$ cat src/rtl/memory_request_arbiter_pkg.sv
// Shared types for the memory request arbiter:
// requester identity, FSM states and access sizes.
package memory_arbiter_params;

  typedef enum logic {
    SOURCE_INST = 1'b0,
    SOURCE_DATA = 1'b1
  } source_t;

  typedef enum logic [1:0] {
    ARBITER_IDLE      = 2'd0,
    ARBITER_HOLD_INST = 2'd1,
    ARBITER_HOLD_DATA = 2'd2
  } arbiter_state_t;

  localparam logic [1:0] SIZE_BYTE = 2'd0;
  localparam logic [1:0] SIZE_HALF = 2'd1;
  localparam logic [1:0] SIZE_WORD = 2'd2;

endpackage

$ cat src/rtl/memory_request_arbiter_if.sv
// SRAM-like channel: request/address_ok for issue,
// data_ok/read_data for the in-order response.
interface memory_request_arbiter_if #(
  parameter int ADDRESS_WIDTH = 32,
  parameter int DATA_WIDTH    = 32
);

  logic                     request;
  logic                     write;
  logic [1:0]               size;
  logic [3:0]               write_strobe;
  logic [ADDRESS_WIDTH-1:0] address;
  logic [DATA_WIDTH-1:0]    write_data;
  logic                     address_ok;
  logic [DATA_WIDTH-1:0]    read_data;
  logic                     data_ok;

  modport master (
    output request, write, size, write_strobe,
    output address, write_data,
    input  address_ok, read_data, data_ok
  );

  modport slave (
    input  request, write, size, write_strobe,
    input  address, write_data,
    output address_ok, read_data, data_ok
  );

endinterface

$ cat src/rtl/memory_request_arbiter_fifo.sv
// Order FIFO: one source bit per outstanding
// transaction, popped as responses return.
module request_order_fifo #(
  parameter int DEPTH = 4
) (
  input  logic                     clock,
  input  logic                     reset,
  input  logic                     push,
  input  logic                     push_data,
  input  logic                     pop,
  output logic                     head,
  output logic                     full,
  output logic                     empty,
  output logic [$clog2(DEPTH):0]   count
);

  localparam int PW = $clog2(DEPTH);
  localparam int CW = PW + 1;

  logic [DEPTH-1:0] slots;
  logic [PW-1:0]    write_pointer;
  logic [PW-1:0]    read_pointer;

  assign head  = slots[read_pointer];
  assign full  = (count == CW'(DEPTH));
  assign empty = (count == '0);

  // Payload storage; contents are don't-care when empty.
  always_ff @(posedge clock) begin
    if (push) slots[write_pointer] <= push_data;
  end

  // Pointers wrap naturally; count tracks push minus pop.
  always_ff @(posedge clock) begin
    if (reset) begin
      write_pointer <= '0;
      read_pointer  <= '0;
      count         <= '0;
    end else begin
      if (push) write_pointer <= write_pointer + 1'b1;
      if (pop)  read_pointer  <= read_pointer + 1'b1;
      unique case ({push, pop})
        2'b10:   count <= count + 1'b1;
        2'b01:   count <= count - 1'b1;
        default: count <= count;
      endcase
    end
  end

endmodule

$ cat src/rtl/memory_request_arbiter.sv
// Arbitrates fetch and io-stage requests onto one
// memory port and routes responses back in order.
module memory_request_arbiter
  import memory_arbiter_params::*;
#(
  parameter int ADDRESS_WIDTH   = 32,
  parameter int DATA_WIDTH      = 32,
  parameter int MAX_OUTSTANDING = 4,
  parameter int STARVE_LIMIT    = 4
) (
  input logic                      clock,
  input logic                      reset,
  memory_request_arbiter_if.slave  inst,
  memory_request_arbiter_if.slave  data,
  memory_request_arbiter_if.master bus
);

  localparam int SW = $clog2(STARVE_LIMIT + 1);
  localparam int CW = $clog2(MAX_OUTSTANDING) + 1;

  arbiter_state_t state;
  arbiter_state_t state_next;
  source_t        grant;
  logic           grant_valid;
  logic [SW-1:0]  starve_count;
  logic           starved;

  logic           accept;
  logic           pop;
  logic           fifo_head;
  logic           fifo_full;
  logic           fifo_empty;
  logic [CW-1:0]  fifo_count;

  assign starved = inst.request &&
                   (starve_count == SW'(STARVE_LIMIT));

  // State register.
  always_ff @(posedge clock) begin
    if (reset) state <= ARBITER_IDLE;
    else       state <= state_next;
  end

  // Grant selection and next state; HOLD locks the source.
  always_comb begin
    state_next  = state;
    grant       = SOURCE_DATA;
    grant_valid = 1'b0;
    unique case (state)
      ARBITER_IDLE: begin
        if (!fifo_full && (inst.request || data.request)) begin
          grant_valid = 1'b1;
          grant = (data.request && !starved) ?
                  SOURCE_DATA : SOURCE_INST;
          if (!bus.address_ok)
            state_next = (grant == SOURCE_INST) ?
                         ARBITER_HOLD_INST : ARBITER_HOLD_DATA;
        end
      end
      ARBITER_HOLD_INST: begin
        grant_valid = 1'b1;
        grant       = SOURCE_INST;
        if (bus.address_ok) state_next = ARBITER_IDLE;
      end
      ARBITER_HOLD_DATA: begin
        grant_valid = 1'b1;
        grant       = SOURCE_DATA;
        if (bus.address_ok) state_next = ARBITER_IDLE;
      end
      default: state_next = ARBITER_IDLE;
    endcase
    if (reset) begin
      grant_valid = 1'b0;
      state_next  = ARBITER_IDLE;
    end
  end

  // Forward the granted requester onto the memory port.
  always_comb begin
    bus.request      = 1'b0;
    bus.write        = 1'b0;
    bus.size         = 2'd0;
    bus.write_strobe = 4'd0;
    bus.address      = '0;
    bus.write_data   = '0;
    if (grant_valid) begin
      if (grant == SOURCE_DATA) begin
        bus.request      = data.request;
        bus.write        = data.write;
        bus.size         = data.size;
        bus.write_strobe = data.write_strobe;
        bus.address      = data.address;
        bus.write_data   = data.write_data;
      end else begin
        bus.request      = inst.request;
        bus.size         = SIZE_WORD;
        bus.address      = inst.address;
      end
    end
  end

  assign accept = bus.request && bus.address_ok;
  assign pop    = bus.data_ok && !fifo_empty && !reset;

  assign inst.address_ok = accept && (grant == SOURCE_INST);
  assign data.address_ok = accept && (grant == SOURCE_DATA);

  assign inst.data_ok   = pop && (source_t'(fifo_head) == SOURCE_INST);
  assign data.data_ok   = pop && (source_t'(fifo_head) == SOURCE_DATA);
  assign inst.read_data = bus.read_data;
  assign data.read_data = bus.read_data;

  // Counts data wins while fetch waits; fetch wins at the limit.
  always_ff @(posedge clock) begin
    if (reset) begin
      starve_count <= '0;
    end else if (!inst.request || inst.address_ok) begin
      starve_count <= '0;
    end else if (data.address_ok &&
                 starve_count != SW'(STARVE_LIMIT)) begin
      starve_count <= starve_count + 1'b1;
    end
  end

  // A response with nothing outstanding is a memory-side bug.
  always_ff @(posedge clock) begin
    if (!reset && bus.data_ok)
      assert (!fifo_empty);
  end

  request_order_fifo #(
    .DEPTH (MAX_OUTSTANDING)
  ) u_fifo (
    .clock     (clock),
    .reset     (reset),
    .push      (accept),
    .push_data (grant == SOURCE_DATA),
    .pop       (pop),
    .head      (fifo_head),
    .full      (fifo_full),
    .empty     (fifo_empty),
    .count     (fifo_count)
  );

endmodule

$ cat src/flat_wrapper.sv
// flat-port wrapper written by rule: the top's interface ports become plain ports
module memory_request_arbiter_flat import memory_arbiter_params::*;
#(
  parameter int ADDRESS_WIDTH   = 32,
  parameter int DATA_WIDTH      = 32,
  parameter int MAX_OUTSTANDING = 4,
  parameter int STARVE_LIMIT    = 4
)
  (clock, reset, inst_request, inst_write, inst_size, inst_write_strobe, inst_address, inst_write_data, inst_address_ok, inst_read_data, inst_data_ok, data_request, data_write, data_size, data_write_strobe, data_address, data_write_data, data_address_ok, data_read_data, data_data_ok, bus_request, bus_write, bus_size, bus_write_strobe, bus_address, bus_write_data, bus_address_ok, bus_read_data, bus_data_ok);
  memory_request_arbiter_if #(.ADDRESS_WIDTH(ADDRESS_WIDTH), .DATA_WIDTH(DATA_WIDTH)) inst_i ();
  memory_request_arbiter_if #(.ADDRESS_WIDTH(ADDRESS_WIDTH), .DATA_WIDTH(DATA_WIDTH)) data_i ();
  memory_request_arbiter_if #(.ADDRESS_WIDTH(ADDRESS_WIDTH), .DATA_WIDTH(DATA_WIDTH)) bus_i ();
  input logic clock;
  input logic reset;
  input wire logic [$bits(inst_i.request)-1:0] inst_request;
  input wire logic [$bits(inst_i.write)-1:0] inst_write;
  input wire logic [$bits(inst_i.size)-1:0] inst_size;
  input wire logic [$bits(inst_i.write_strobe)-1:0] inst_write_strobe;
  input wire logic [$bits(inst_i.address)-1:0] inst_address;
  input wire logic [$bits(inst_i.write_data)-1:0] inst_write_data;
  output wire logic [$bits(inst_i.address_ok)-1:0] inst_address_ok;
  output wire logic [$bits(inst_i.read_data)-1:0] inst_read_data;
  output wire logic [$bits(inst_i.data_ok)-1:0] inst_data_ok;
  input wire logic [$bits(data_i.request)-1:0] data_request;
  input wire logic [$bits(data_i.write)-1:0] data_write;
  input wire logic [$bits(data_i.size)-1:0] data_size;
  input wire logic [$bits(data_i.write_strobe)-1:0] data_write_strobe;
  input wire logic [$bits(data_i.address)-1:0] data_address;
  input wire logic [$bits(data_i.write_data)-1:0] data_write_data;
  output wire logic [$bits(data_i.address_ok)-1:0] data_address_ok;
  output wire logic [$bits(data_i.read_data)-1:0] data_read_data;
  output wire logic [$bits(data_i.data_ok)-1:0] data_data_ok;
  output wire logic [$bits(bus_i.request)-1:0] bus_request;
  output wire logic [$bits(bus_i.write)-1:0] bus_write;
  output wire logic [$bits(bus_i.size)-1:0] bus_size;
  output wire logic [$bits(bus_i.write_strobe)-1:0] bus_write_strobe;
  output wire logic [$bits(bus_i.address)-1:0] bus_address;
  output wire logic [$bits(bus_i.write_data)-1:0] bus_write_data;
  input wire logic [$bits(bus_i.address_ok)-1:0] bus_address_ok;
  input wire logic [$bits(bus_i.read_data)-1:0] bus_read_data;
  input wire logic [$bits(bus_i.data_ok)-1:0] bus_data_ok;
  assign inst_i.request = inst_request;
  assign inst_i.write = inst_write;
  assign inst_i.size = inst_size;
  assign inst_i.write_strobe = inst_write_strobe;
  assign inst_i.address = inst_address;
  assign inst_i.write_data = inst_write_data;
  assign inst_address_ok = inst_i.address_ok;
  assign inst_read_data = inst_i.read_data;
  assign inst_data_ok = inst_i.data_ok;
  assign data_i.request = data_request;
  assign data_i.write = data_write;
  assign data_i.size = data_size;
  assign data_i.write_strobe = data_write_strobe;
  assign data_i.address = data_address;
  assign data_i.write_data = data_write_data;
  assign data_address_ok = data_i.address_ok;
  assign data_read_data = data_i.read_data;
  assign data_data_ok = data_i.data_ok;
  assign bus_request = bus_i.request;
  assign bus_write = bus_i.write;
  assign bus_size = bus_i.size;
  assign bus_write_strobe = bus_i.write_strobe;
  assign bus_address = bus_i.address;
  assign bus_write_data = bus_i.write_data;
  assign bus_i.address_ok = bus_address_ok;
  assign bus_i.read_data = bus_read_data;
  assign bus_i.data_ok = bus_data_ok;
  memory_request_arbiter #(.ADDRESS_WIDTH(ADDRESS_WIDTH), .DATA_WIDTH(DATA_WIDTH), .MAX_OUTSTANDING(MAX_OUTSTANDING), .STARVE_LIMIT(STARVE_LIMIT)) u_core (.clock(clock), .reset(reset), .inst(inst_i), .data(data_i), .bus(bus_i));
endmodule
$ cat config.mk
export PLATFORM = asap7
export DESIGN_NAME = memory_request_arbiter_flat
export DESIGN_NICKNAME = d
export VERILOG_FILES = /design/src/rtl/memory_request_arbiter_pkg.sv /design/src/rtl/memory_request_arbiter_if.sv /design/src/rtl/memory_request_arbiter_fifo.sv /design/src/rtl/memory_request_arbiter.sv /design/src/flat_wrapper.sv
export SDC_FILE = /design/constraint.sdc
export NUM_CORES = 1
export LEC_CHECK = 0
export BUFFER_PORTS_ARGS = -buffer_cell BUFx2_ASAP7_75t_R
export CORE_MARGIN = 1
export CORE_UTILIZATION = 30
export CORNER = BC
export DETAILED_ROUTE_END_ITERATION = 6
export GPL_TIMING_DRIVEN = 1
export PLACE_DENSITY = 0.72
export SKIP_LAST_GASP = 1
export SLEW_MARGIN = 40
export SYNTH_ARGS = -nofsm -noshare
export SYNTH_HDL_FRONTEND = slang
export SYNTH_HIERARCHICAL = 1
export SYNTH_MINIMUM_KEEP_SIZE = 0
export SYNTH_SLANG_ARGS = --single-unit
$ cat constraint.sdc
# times in ps, capacitances in fF
create_clock -name clock -period 690 [get_ports clock]
set_input_delay 0 -clock clock [delete_from_list [all_inputs] [get_ports clock]]
set_output_delay 0 -clock clock [all_outputs]
set_load 1 [all_outputs]
==> impl_metrics.csv, run 1 <==
group,metric,value,unit
outcome,outcome,"finished clean",
logic_synthesis,synth_most_common_cell,"BUFx2",
placed_design,portBuffers,184,
floorplanning,num_rows,38,
cells_and_area,nets,631,
setup_path,crit_start,"u_core/u_fifo/count[1]",
timing,finalClockSkew,2.181,ps
floorplanning,ios,320,
setup_path,cp_slowest_stage_delay,70,ps
logic_synthesis,ys_ff_latch,16,
setup_path,reg2reg_slack,397,ps
clock_network,clock_path_buffers,2,
setup_path,cp-start-kind,"flop",
placed_design,dp.final_hpwl,756.7,um
floorplanning,fp.dieArea,158.5,um^2
worst_hold_path,hp-class,"input pin to output pin",
global_routing,grt_pass1_wl,1425,um
detailed_routing,drt_iter0_drc,48,
cells_and_area,n_fill_cell,523,
timing,tns,0,ps
clock_network,clock-sinks,16,
detailed_routing,drtPass1Iterations,3,
timing,hold_viol,0,
logic_synthesis,synth.distinct_cells,32,
floorplanning,die_h,12.59,um
timing,period_needed,355.1,ps
timing,rsz0062_at_grt,"false",
global_routing,grt_pass1_vias,3073,
cells_and_area,drive_gt1_share,72.67,%
power_and_ir_drop,ir_worst_vdd,0.8663,mV
setup_path,cp_max_fo,77,
logic_synthesis,synth_top_cell_area_share,19.24,%
placed_design,gp_congestion,0.5130,
logic_synthesis,synth_warnings,34,
floorplanning,die_x,12.59,um
cells_and_area,syn2layout_area_growth,28.94,%
logic_synthesis,synth-seq-area-share,13.86,%
power_and_ir_drop,power_density,3796,mW/mm^2
timing,setup-violations-final,0,
logic_synthesis,netlist.top_cell.by_area,"AND2x2",
global_routing,grt_max_degree,78,
clock_network,htree_num_levels,1,
placed_design,dpl-instance-area,42.12,um^2
logic_synthesis,synthFlopType,"DFFHQNx1",
timing,relSlewSlack,53.22,%
setup_path,critical_path.endpoint,"bus_address[26]",
clock_network,numCtsBuffers,3,
detailed_routing,avgViaCountPerCell,6.171,
clock_network,cts-root-buf,"BUFx2",
setup_path,crit_slowest_cell,"INVx3",
logic_synthesis,async_flop_share,0,%
detailed_routing,drc,0,
logic_synthesis,yosys.area_share.simple,40.77,%
setup_path,reg2reg_depth,7,
floorplanning,start_util,31.15,%
timing,tightest_slew,149.7,ps
logic_synthesis,synth-compound-area-share,19.06,%
logic_synthesis,synth-xor-area-share,1.430,%
global_routing,grt.overflow.total,0,
logic_synthesis,synthesis.nets,522,
global_routing,global_route.usage.total,6.540,%
flow_run,cap_viol_max_count,0,
setup_path,critPathRequiredTime,690,ps
power_and_ir_drop,p_leak,30.49,nW
logic_synthesis,ys_top_cells_by_count,"BUFx2, AND2x2, AND3x1",
setup_path,reg2reg_to,"u_core/starve_count[2]",
cells_and_area,final_cell_area,43.39,um^2
logic_synthesis,syn_inst,342,
setup_path,end_kind,"output pin",
timing,maxSlewViolCount,0,
detailed_routing,antenna_left,0,
setup_path,critPathKind,"flop to output pin",
setup_path,reg2reg_from,"u_core/u_fifo/count[1]",
logic_synthesis,netlist_top_cells_area,"AND2x2, BUFx2, DFFHQNx1, AND3x1, OA21x2",
timing,max_freq,2816,MHz
timing,period_share,51.47,%
logic_synthesis,synth_comb_area_leader,"simple AND/OR/NAND/NOR gates",
detailed_routing,routedWlPerCell,1.760,um
floorplanning,core_area,108.0,um^2
setup_path,cp_common_cell,"AND3x1",
clock_network,clk_pin_slew,22,ps
logic_synthesis,syn_area,33.65,um^2
setup_path,crit_arrival,355,ps
logic_synthesis,postSynthAreaPerCell,0.09839,um^2
cells_and_area,antenna_cells,0,
setup_path,crit_chain,"AND3x1 -> INVx2 -> AND3x1 -> AO21x2 -> INVx3 -> AND2x2 -> OA21x2 -> BUFx2",
logic_synthesis,synth_fa_ha_area_share,0,%
clock_network,tritoncts,"done",
clock_network,clk_latency,33,ps
clock_network,cts_setup_buffers,0,
detailed_routing,wirelength,926,um
detailed_routing,vias,3246,
## state kept, by name, indices dropped and copies added (netlist names)
signal and count:
u_core/starve_count 3, u_core/state 2, u_core/u_fifo/count 3, u_core/u_fifo/read_pointer 2
u_core/u_fifo/slots 4, u_core/u_fifo/write_pointer 2
## per-stage QoR
stage                     util [%]  power (mW)  hold WS [ps]  instances  setup slack, ps
after floorplan                  -      0.1255        -5.266        342            447.9
after global placement       38.99      0.1427       0.03001        516            385.5
after detailed placement     38.99      0.1438       0.03001        516            382.6
after CTS                    39.57      0.1645       0.03001        524            343.4
after global routing         40.16      0.1711       0.02292        526            320.3
final                        40.16      0.1647       0.02631        526            334.9
## final cells by class
| cell class | instances | area [um^2] | area share (%) |
|---|---|---|---|
| clock buffer | 4 | 0.3353 | 0.7728 |
| sequential | 16 | 4.666 | 10.75 |
| timing repair buffer | 190 | 14.35 | 33.06 |
| inverter | 24 | 1.210 | 2.789 |
| multi-input combinational | 216 | 20.62 | 47.51 |
| tap | 76 | 2.216 | 5.108 |
## worst min path at each step
| stage | cells after the start | slack [ps] | from | endpoint |
|---|---|---|---|---|
| floorplan | 1 | -5 | reset | u_core/state[1] |
| global placement | 0 | 0.03 | bus_read_data[1] | data_read_data[1] |
| detailed placement | 0 | 0.03 | bus_read_data[1] | data_read_data[1] |
| CTS | 0 | 0.03 | bus_read_data[1] | data_read_data[1] |
| global route | 0 | 0.02 | bus_read_data[7] | data_read_data[7] |
| finish | 0 | 0.03 | bus_read_data[4] | data_read_data[4] |
## where the power goes
group          leakage (nW)  switching (mW)  internal [mW]
sequential             2.52         0.00474         0.0408
clock                 0.217          0.0118        0.00938
combinational          27.8          0.0393         0.0587
total                  30.5          0.0558          0.109
## worst max-delay path, delay by kind of cell (launching register included)
family | cells | cell delay [ps]
flops | 1 | 56
buf+inv | 3 | 94
simple gates | 3 | 80
compound gates | 2 | 63
## timing repair
| item | CTS | global route |
|---|---|---|
| endpoints found under the setup margin | 0 | 0 |
| hold endpoints to repair | 6 | 0 |
| resized for setup | 0 | 0 |
| hold buffers | 4 | 0 |
## logic make-up (layout without fill, tap and decap cells)
logic type             Yosys count  after routing
AND/OR/NAND/NOR                151            151
buffers and inverters          110            218
AO/OA/AOI/OAI                   62             62
flip-flops                      16             16
XOR/XNOR                         3              3
## layer usage
layer  vias to the layer above  routed length [um]  GRT usage (%)
M5                          32                 115          4.606
M4                         169                  93          2.465
M6                           0                  10         0.7797
M3                         240                 380          11.67
M7                           -                   0              0
M2                        1531                 326          13.21
M1                        1274                   -              -
## cells in the final DEF (no fill, tap or decap), types with 2 or more instances in the layout
cell type	instances
AND2x2	74
AND3x1	51
AND4x1	2
AO21x1	8
AO21x2	2
AO32x1	3
AOI21x1	2
BUFx16f	2
BUFx2	191
DFFHQNx1	16
INVx1	18
INVx2	3
INVx4	2
NAND2x1	7
NOR2x1	3
OA211x2	2
OA21x2	40
OAI21x1	4
OR2x2	2
OR3x1	4
OR4x1	2
XNOR2x2	3
Power figures use the tool's default switching activity.
==> run 2, diff against run 1 <==
--- a/config.mk
+++ b/config.mk
@@ -5,13 +5,14 @@
 export SDC_FILE = /design/constraint.sdc
 export NUM_CORES = 1
 export LEC_CHECK = 0
+export ABC_AREA = 1
 export BUFFER_PORTS_ARGS = -buffer_cell BUFx2_ASAP7_75t_R
 export CORE_MARGIN = 1
 export CORE_UTILIZATION = 30
 export CORNER = BC
 export DETAILED_ROUTE_END_ITERATION = 6
 export GPL_TIMING_DRIVEN = 1
-export PLACE_DENSITY = 0.72
+export PLACE_DENSITY = 0.73
 export SKIP_LAST_GASP = 1
 export SLEW_MARGIN = 40
 export SYNTH_ARGS = -nofsm -noshare
==> constraint.sdc (replaced) <==
# times in ps, capacitances in fF
create_clock -name clock -period 370 [get_ports clock]
set_input_delay 0 -clock clock [delete_from_list [all_inputs] [get_ports clock]]
set_output_delay 0 -clock clock [all_outputs]
set_load 1 [all_outputs]
==> run 2 against run 1 <==
Against the previous run:
- setup slack got worse by 270 ps
- cell count is 2.3% lower
- clock power is 88% higher
- synthesized area is 4.0% lower
- first-iteration DRC count increased by 15%
- sequential power grew to 2.5 times the previous value
- combinational power rose to 6.1 times the previous value
- count of clock-buffer cells in the layout did not move
- core utilization barely moved
==> impl_metrics.csv, run 2 <==
group,metric,value,unit
outcome,outcome,"finished clean",
timing,maxSlewViolCount,0,
cells_and_area,largestRegisters,"u_core/u_fifo/slots (4), u_core/starve_count (3), u_core/u_fifo/count (3)",
logic_synthesis,syn_inst,327,
global_routing,global_route.usage.total,7.005,%
detailed_routing,antenna_left,0,
worst_hold_path,hold_end,"data_read_data[11]",
setup_path,cp_slowest_stage_delay,56,ps
timing,finalClockSkew,2.077,ps
clock_network,tritoncts,"done",
detailed_routing,avgViaCountPerCell,6.142,
cells_and_area,stdcell_count,514,
floorplanning,die_x,12.38,um
global_routing,grt_pass1_vias,3053,
floorplanning,die_h,12.38,um
timing,hold_viol,0,
detailed_routing,drtPass1Iterations,4,
logic_synthesis,synth_most_common_cell,"BUFx2",
detailed_routing,vias,3157,
setup_path,crit_family,"buffers and inverters",
global_routing,grt_pass1_wl,1414,um
setup_path,end_kind,"output pin",
power_and_ir_drop,ir_worst_vdd,6.792,mV
floorplanning,core_area,105.8,um^2
logic_synthesis,synth-seq-area-share,14.44,%
floorplanning,fp.dieArea,153.2,um^2
setup_path,critPathRequiredTime,370,ps
cells_and_area,largest_register_ffs,4,
logic_synthesis,syn_area,32.31,um^2
clock_network,clk_latency,33,ps
setup_path,reg2reg_depth,7,
detailed_routing,wirelength,968,um
timing,tightest_slew,193.3,ps
clock_network,ctsResizeCount,0,
floorplanning,start_util,30.53,%
cells_and_area,n_fill_cell,545,
clock_network,clk_pin_slew,22,ps
placed_design,place_inst,506,
setup_path,path_buf_inv,3,
logic_synthesis,netlist.top_cell.by_area,"OA21x2",
timing,fin_hold_ws,0.02360,ps
cells_and_area,final_cell_area,42.50,um^2
cells_and_area,post-route-util,40.16,%
setup_path,crit_chain,"AND3x1 -> AOI21x1 -> OAI21x1 -> INVx1 -> OAI21x1 -> BUFx3 -> AND3x1 -> BUFx2",
power_and_ir_drop,power_density,17790,mW/mm^2
worst_hold_path,min_from,"bus_read_data[11]",
logic_synthesis,synth_warnings,34,
setup_path,reg2reg_from,"u_core/u_fifo/count[0]",
placed_design,dp.final_hpwl,825.1,um
flow_run,cap_viol_max_count,0,
timing,rsz0062_at_grt,"false",
logic_synthesis,synthFlopType,"DFFHQNx1",
detailed_routing,drc,0,
timing,max_freq,3301,MHz
global_routing,grt_max_degree,80,
logic_synthesis,ys_top_cells_by_count,"BUFx2, OA21x2, AND3x1",
floorplanning,ios,320,
clock_network,clock_path_buffers,2,
cells_and_area,drive_gt1_share,65.98,%
clock_network,cts-root-buf,"BUFx2",
cells_and_area,mostFrequentLayoutCells,"BUFx2, OA21x2, AND3x1",
worst_hold_path,hold_path_depth,0,
setup_path,crit_slowest_cell,"DFFHQNx1",
cells_and_area,regMostFlops,"u_core/u_fifo/slots",
logic_synthesis,synth_top_cell_area_share,21.48,%
clock_network,cts_setup_buffers,0,
placed_design,place_ws,100.7,ps
power_and_ir_drop,finalPower,756.0,uW
cells_and_area,syn2layout_area_growth,31.54,%
clock_network,clock-sinks,16,
timing,finalWorstSetupSlack,67.09,ps
logic_synthesis,ys_ff_latch,16,
setup_path,critPathKind,"flop to output pin",
logic_synthesis,synthesis.nets,507,
logic_synthesis,postSynthAreaPerCell,0.09880,um^2
timing,period_share,81.87,%
setup_path,crit_arrival,303,ps
cells_and_area,nets,619,
worst_hold_path,hp-class,"input pin to output pin",
clock_network,htree_num_levels,1,
timing,setup-violations-final,0,
timing,period_needed,302.9,ps
setup_path,cp_max_fo,79,
global_routing,grt.overflow.total,0,
clock_network,numCtsBuffers,3,
power_and_ir_drop,p_leak,26.61,nW
placed_design,gp_congestion,0.5272,
floorplanning,num_rows,38,
logic_synthesis,synth.distinct_cells,21,
setup_path,reg2reg_to,"u_core/u_fifo/slots[3]",
placed_design,portBuffers,184,
timing,tns,0,ps
setup_path,reg2reg_slack,105,ps
logic_synthesis,async_flop_share,0,%
timing,relSlewSlack,39.59,%
cells_and_area,layout_commonest_cell,"BUFx2",
setup_path,cp-start-kind,"flop",
clock_network,cts_hold_buffers,4,
detailed_routing,drt_iter0_drc,55,
logic_synthesis,netlist_top_cells_area,"OA21x2, BUFx2, DFFHQNx1, AND3x1, NOR2x1",
cells_and_area,antenna_cells,0,
placed_design,dpl-instance-area,41.87,um^2
detailed_routing,routedWlPerCell,1.883,um
[run 2: worst max path at each step]
| stage | from | endpoint | slack (ps) | cells past startpoint |
|---|---|---|---|---|
| after floorplan | u_core/u_fifo/count[0] | u_core/u_fifo/count[2] | 113 | 15 |
| after global placement | u_core/u_fifo/count[0] | u_core/starve_count[2] | 105 | 11 |
| after detailed placement | u_core/u_fifo/count[0] | u_core/starve_count[2] | 101 | 11 |
| after CTS | u_core/u_fifo/count[0] | bus_write_data[23] | 82 | 8 |
| after global routing | u_core/u_fifo/count[0] | bus_write_data[23] | 63 | 8 |
| final | u_core/u_fifo/count[0] | bus_write_strobe[1] | 67 | 8 |
[run 2: logic make-up after synthesis]
| kind of cell | count (synthesis) | synth area share (%) |
|---|---|---|
| DFF | 16 | 14.44 |
| and+or+nand+nor | 95 | 28.02 |
| buffers and inverters | 112 | 24.05 |
| xor gates and xnor gates | 3 | 1.489 |
| AOI/OAI and AO/OA | 101 | 31.99 |
[run 2: power by group]
| group | switching, mW | leakage (nW) | internal, mW |
|---|---|---|---|
| sequential | 0.0197 | 2.50 | 0.0952 |
| combinational | 0.297 | 23.9 | 0.305 |
| clock | 0.0223 | 0.217 | 0.0175 |
[run 2: layout make-up]
| type | instances | area, um^2 | share of cell area [%] |
|---|---|---|---|
| multi-input cells | 199 | 19.87 | 46.76 |
| inverters | 27 | 1.356 | 3.190 |
| well taps | 76 | 2.216 | 5.214 |
| repair buffers | 192 | 14.06 | 33.07 |
| clock buffers | 4 | 0.3353 | 0.7890 |
| flip-flops and latches | 16 | 4.666 | 10.98 |
[run 2: per-layer routing]
| layer | up-vias | routed length [um] | global-route usage [%] |
|---|---|---|---|
| M5 | 25 | 158 | 6.478 |
| M1 | 1243 | - | - |
| M7 | - | 0 | 0 |
| M3 | 230 | 374 | 12.39 |
| M4 | 188 | 147 | 3.395 |
| M2 | 1471 | 284 | 12.54 |
| M6 | 0 | 3 | 0.3744 |
==> run 3, diff against run 2 <==
--- a/config.mk
+++ b/config.mk
@@ -5,14 +5,14 @@
 export SDC_FILE = /design/constraint.sdc
 export NUM_CORES = 1
 export LEC_CHECK = 0
-export ABC_AREA = 1
+export ABC_AREA = 0
 export BUFFER_PORTS_ARGS = -buffer_cell BUFx2_ASAP7_75t_R
 export CORE_MARGIN = 1
 export CORE_UTILIZATION = 30
 export CORNER = BC
 export DETAILED_ROUTE_END_ITERATION = 6
 export GPL_TIMING_DRIVEN = 1
-export PLACE_DENSITY = 0.73
+export PLACE_DENSITY = 0.75
 export SKIP_LAST_GASP = 1
 export SLEW_MARGIN = 40
 export SYNTH_ARGS = -nofsm -noshare
==> constraint.sdc (replaced) <==
# times in ps, capacitances in fF
create_clock -name clock -period 270 [get_ports clock]
set_input_delay 0 -clock clock [delete_from_list [all_inputs] [get_ports clock]]
set_output_delay 0 -clock clock [all_outputs]
set_load 1 [all_outputs]
==> run 3 against run 2 <==
Against the previous run:
- flip-flop and latch count stayed put
- final area is 2.2% higher
- largest cell class unchanged
- highest routed layer unchanged
- setup slack worse by 66 ps
- via count is 0.25% higher
- largest power group unchanged
- die area is 3.5% higher
- core utilization is 0.053 points higher
==> impl_metrics.csv, run 3 (synthesis results as in run 1) <==
group,metric,value,unit
outcome,outcome,"finished clean",
cells_and_area,antenna_cells,0,
cells_and_area,layout_commonest_cell,"BUFx2",
clock_network,clock-sinks,16,
cells_and_area,largest_register_ffs,4,
clock_network,clk_latency,32,ps
clock_network,cts-root-buf,"BUFx2",
global_routing,global_route.usage.total,6.536,%
timing,setup-violations-final,0,
clock_network,cts_setup_buffers,0,
global_routing,grt_max_degree,72,
detailed_routing,drt_iter0_drc,53,
floorplanning,die_x,12.59,um
placed_design,portBuffers,184,
power_and_ir_drop,ir_worst_vdd,2.274,mV
cells_and_area,regMostFlops,"u_core/u_fifo/slots",
cells_and_area,nets,635,
power_and_ir_drop,finalPower,419.9,uW
timing,tns,0,ps
power_and_ir_drop,pwr-share-comb,59.7,%
detailed_routing,m2_length,330,um
placed_design,dp.final_hpwl,773.1,um
setup_path,cp_max_fo,71,
power_and_ir_drop,intPower,277.4,uW
clock_network,htree_num_levels,1,
setup_path,reg2reg_slack,36,ps
clock_network,tritoncts,"done",
clock_network,clock_path_buffers,2,
timing,rsz0062_at_grt,"false",
timing,tightest_slew,144.7,ps
floorplanning,num_rows,38,
placed_design,gp_congestion,0.5270,
clock_network,numCtsBuffers,3,
cells_and_area,largestRegisters,"u_core/u_fifo/slots (4), u_core/starve_count (3), u_core/u_fifo/count (3)",
detailed_routing,vias,3165,
timing,hold_viol,0,
timing,period_share,99.65,%
setup_path,crit_arrival,269,ps
power_and_ir_drop,power_density,9663,mW/mm^2
timing,finalClockSkew,2.118,ps
worst_hold_path,hp-class,"input pin to output pin",
power_and_ir_drop,p_leak,30.64,nW
floorplanning,ios,320,
detailed_routing,drtPass1Iterations,3,
timing,max_freq,3717,MHz
cells_and_area,mostFrequentLayoutCells,"BUFx2, AND2x2, AND3x1",
placed_design,place_inst,521,
setup_path,reg2reg_to,"u_core/u_fifo/count[1]",
floorplanning,fp.dieArea,158.5,um^2
cells_and_area,stdcell_count,530,
timing,maxSlewViolCount,0,
cells_and_area,drive_gt1_share,73.13,%
detailed_routing,avgViaCountPerCell,5.972,
detailed_routing,drc,0,
power_and_ir_drop,p_switching,142.4,uW
setup_path,end_kind,"output pin",
floorplanning,core_area,108.0,um^2
setup_path,crit_start,"u_core/u_fifo/count[0]",
global_routing,grt_pass1_wl,1415,um
detailed_routing,wirelength,925,um
detailed_routing,wl_m3,397,um
power_and_ir_drop,switching_share,33.92,%
setup_path,critPathRequiredTime,270,ps
timing,period_needed,269.1,ps
clock_network,clk_pin_slew,22,ps
flow_run,cap_viol_max_count,0,
setup_path,critPathKind,"flop to output pin",
detailed_routing,wl_m4,85,um
detailed_routing,routedWlPerCell,1.745,um
cells_and_area,syn2layout_area_growth,29.11,%
timing,relSlewSlack,54.79,%
setup_path,critical_path.endpoint,"bus_write_data[15]",
power_and_ir_drop,power.share.sequential,27.5,%
floorplanning,start_util,31.15,%
global_routing,grt_pass1_vias,3083,
detailed_routing,antenna_left,0,
global_routing,grt.overflow.total,0,
setup_path,reg2reg_from,"u_core/u_fifo/count[0]",
setup_path,cp-start-kind,"flop",
cells_and_area,post-route-util,40.22,%
setup_path,reg2reg_depth,9,
power_and_ir_drop,power.share.clock,12.8,%
floorplanning,die_h,12.59,um
-- run 3: repair_timing --
| item | CTS | global route |
|---|---|---|
| gates resized for setup | 0 | 1 |
| endpoints found under the hold margin | 5 | 0 |
| hold buffers | 5 | 0 |
| setup endpoints to repair | 0 | 50 |
-- run 3: through the flow --
step                hold WS [ps]  worst slack [ps]  area (um^2)
floorplan                 -5.266             27.87        33.65
global placement         0.03077             33.31        42.73
detailed placement       0.03077             31.38        42.73
CTS                      0.03077             6.982        43.43
global route             0.03494            0.5742        43.45
finish                   0.02621            0.9434        43.45
-- run 3: power groups by stage --
stage,Sequential (mW),Clock (mW),Combinational [mW]
finish,0.115,0.0537,0.251
global route,0.116,0.0574,0.263
floorplan,0.117,0,0.204
detailed placement,0.119,0,0.250
global placement,0.119,0,0.247
CTS,0.115,0.0549,0.252
-- run 3: metal layers --
metal	track usage [%]	share of wire, %	vias to the layer above
M6	0.8967	1.2	0
M7	0	0	-
M3	11.82	43	205
M1	-	-	1282
M2	13.57	36	1482
M5	4.198	11	33
M4	2.170	9.2	163
-- run 3: layout make-up --
class,count,area (um^2)
Clock buffer,4,0.3353
Fill cell,539,64.59
Inverter,24,1.210
Multi-Input combinational cell,216,20.63
Sequential cell,16,4.666
Tap cell,76,2.216
Timing Repair Buffer,194,14.39
-- run 3: worst min path at each step --
stage	start	depth (start not counted)	to
final	bus_read_data[8]	0	data_read_data[8]
after global routing	bus_read_data[6]	0	data_read_data[6]
after CTS	bus_read_data[11]	0	inst_read_data[11]
after detailed placement	bus_read_data[11]	0	inst_read_data[11]
after global placement	bus_read_data[11]	0	inst_read_data[11]
after floorplan	reset	1	u_core/state[1]
-- run 3: critical path: stages, from the launching register on --
cell and delay (ps):
DFFHQNx1 51, AND3x2 33, INVx2 10, OA21x2 15, OA21x2 17, BUFx6f 18
AND3x1 32, BUFx2 15
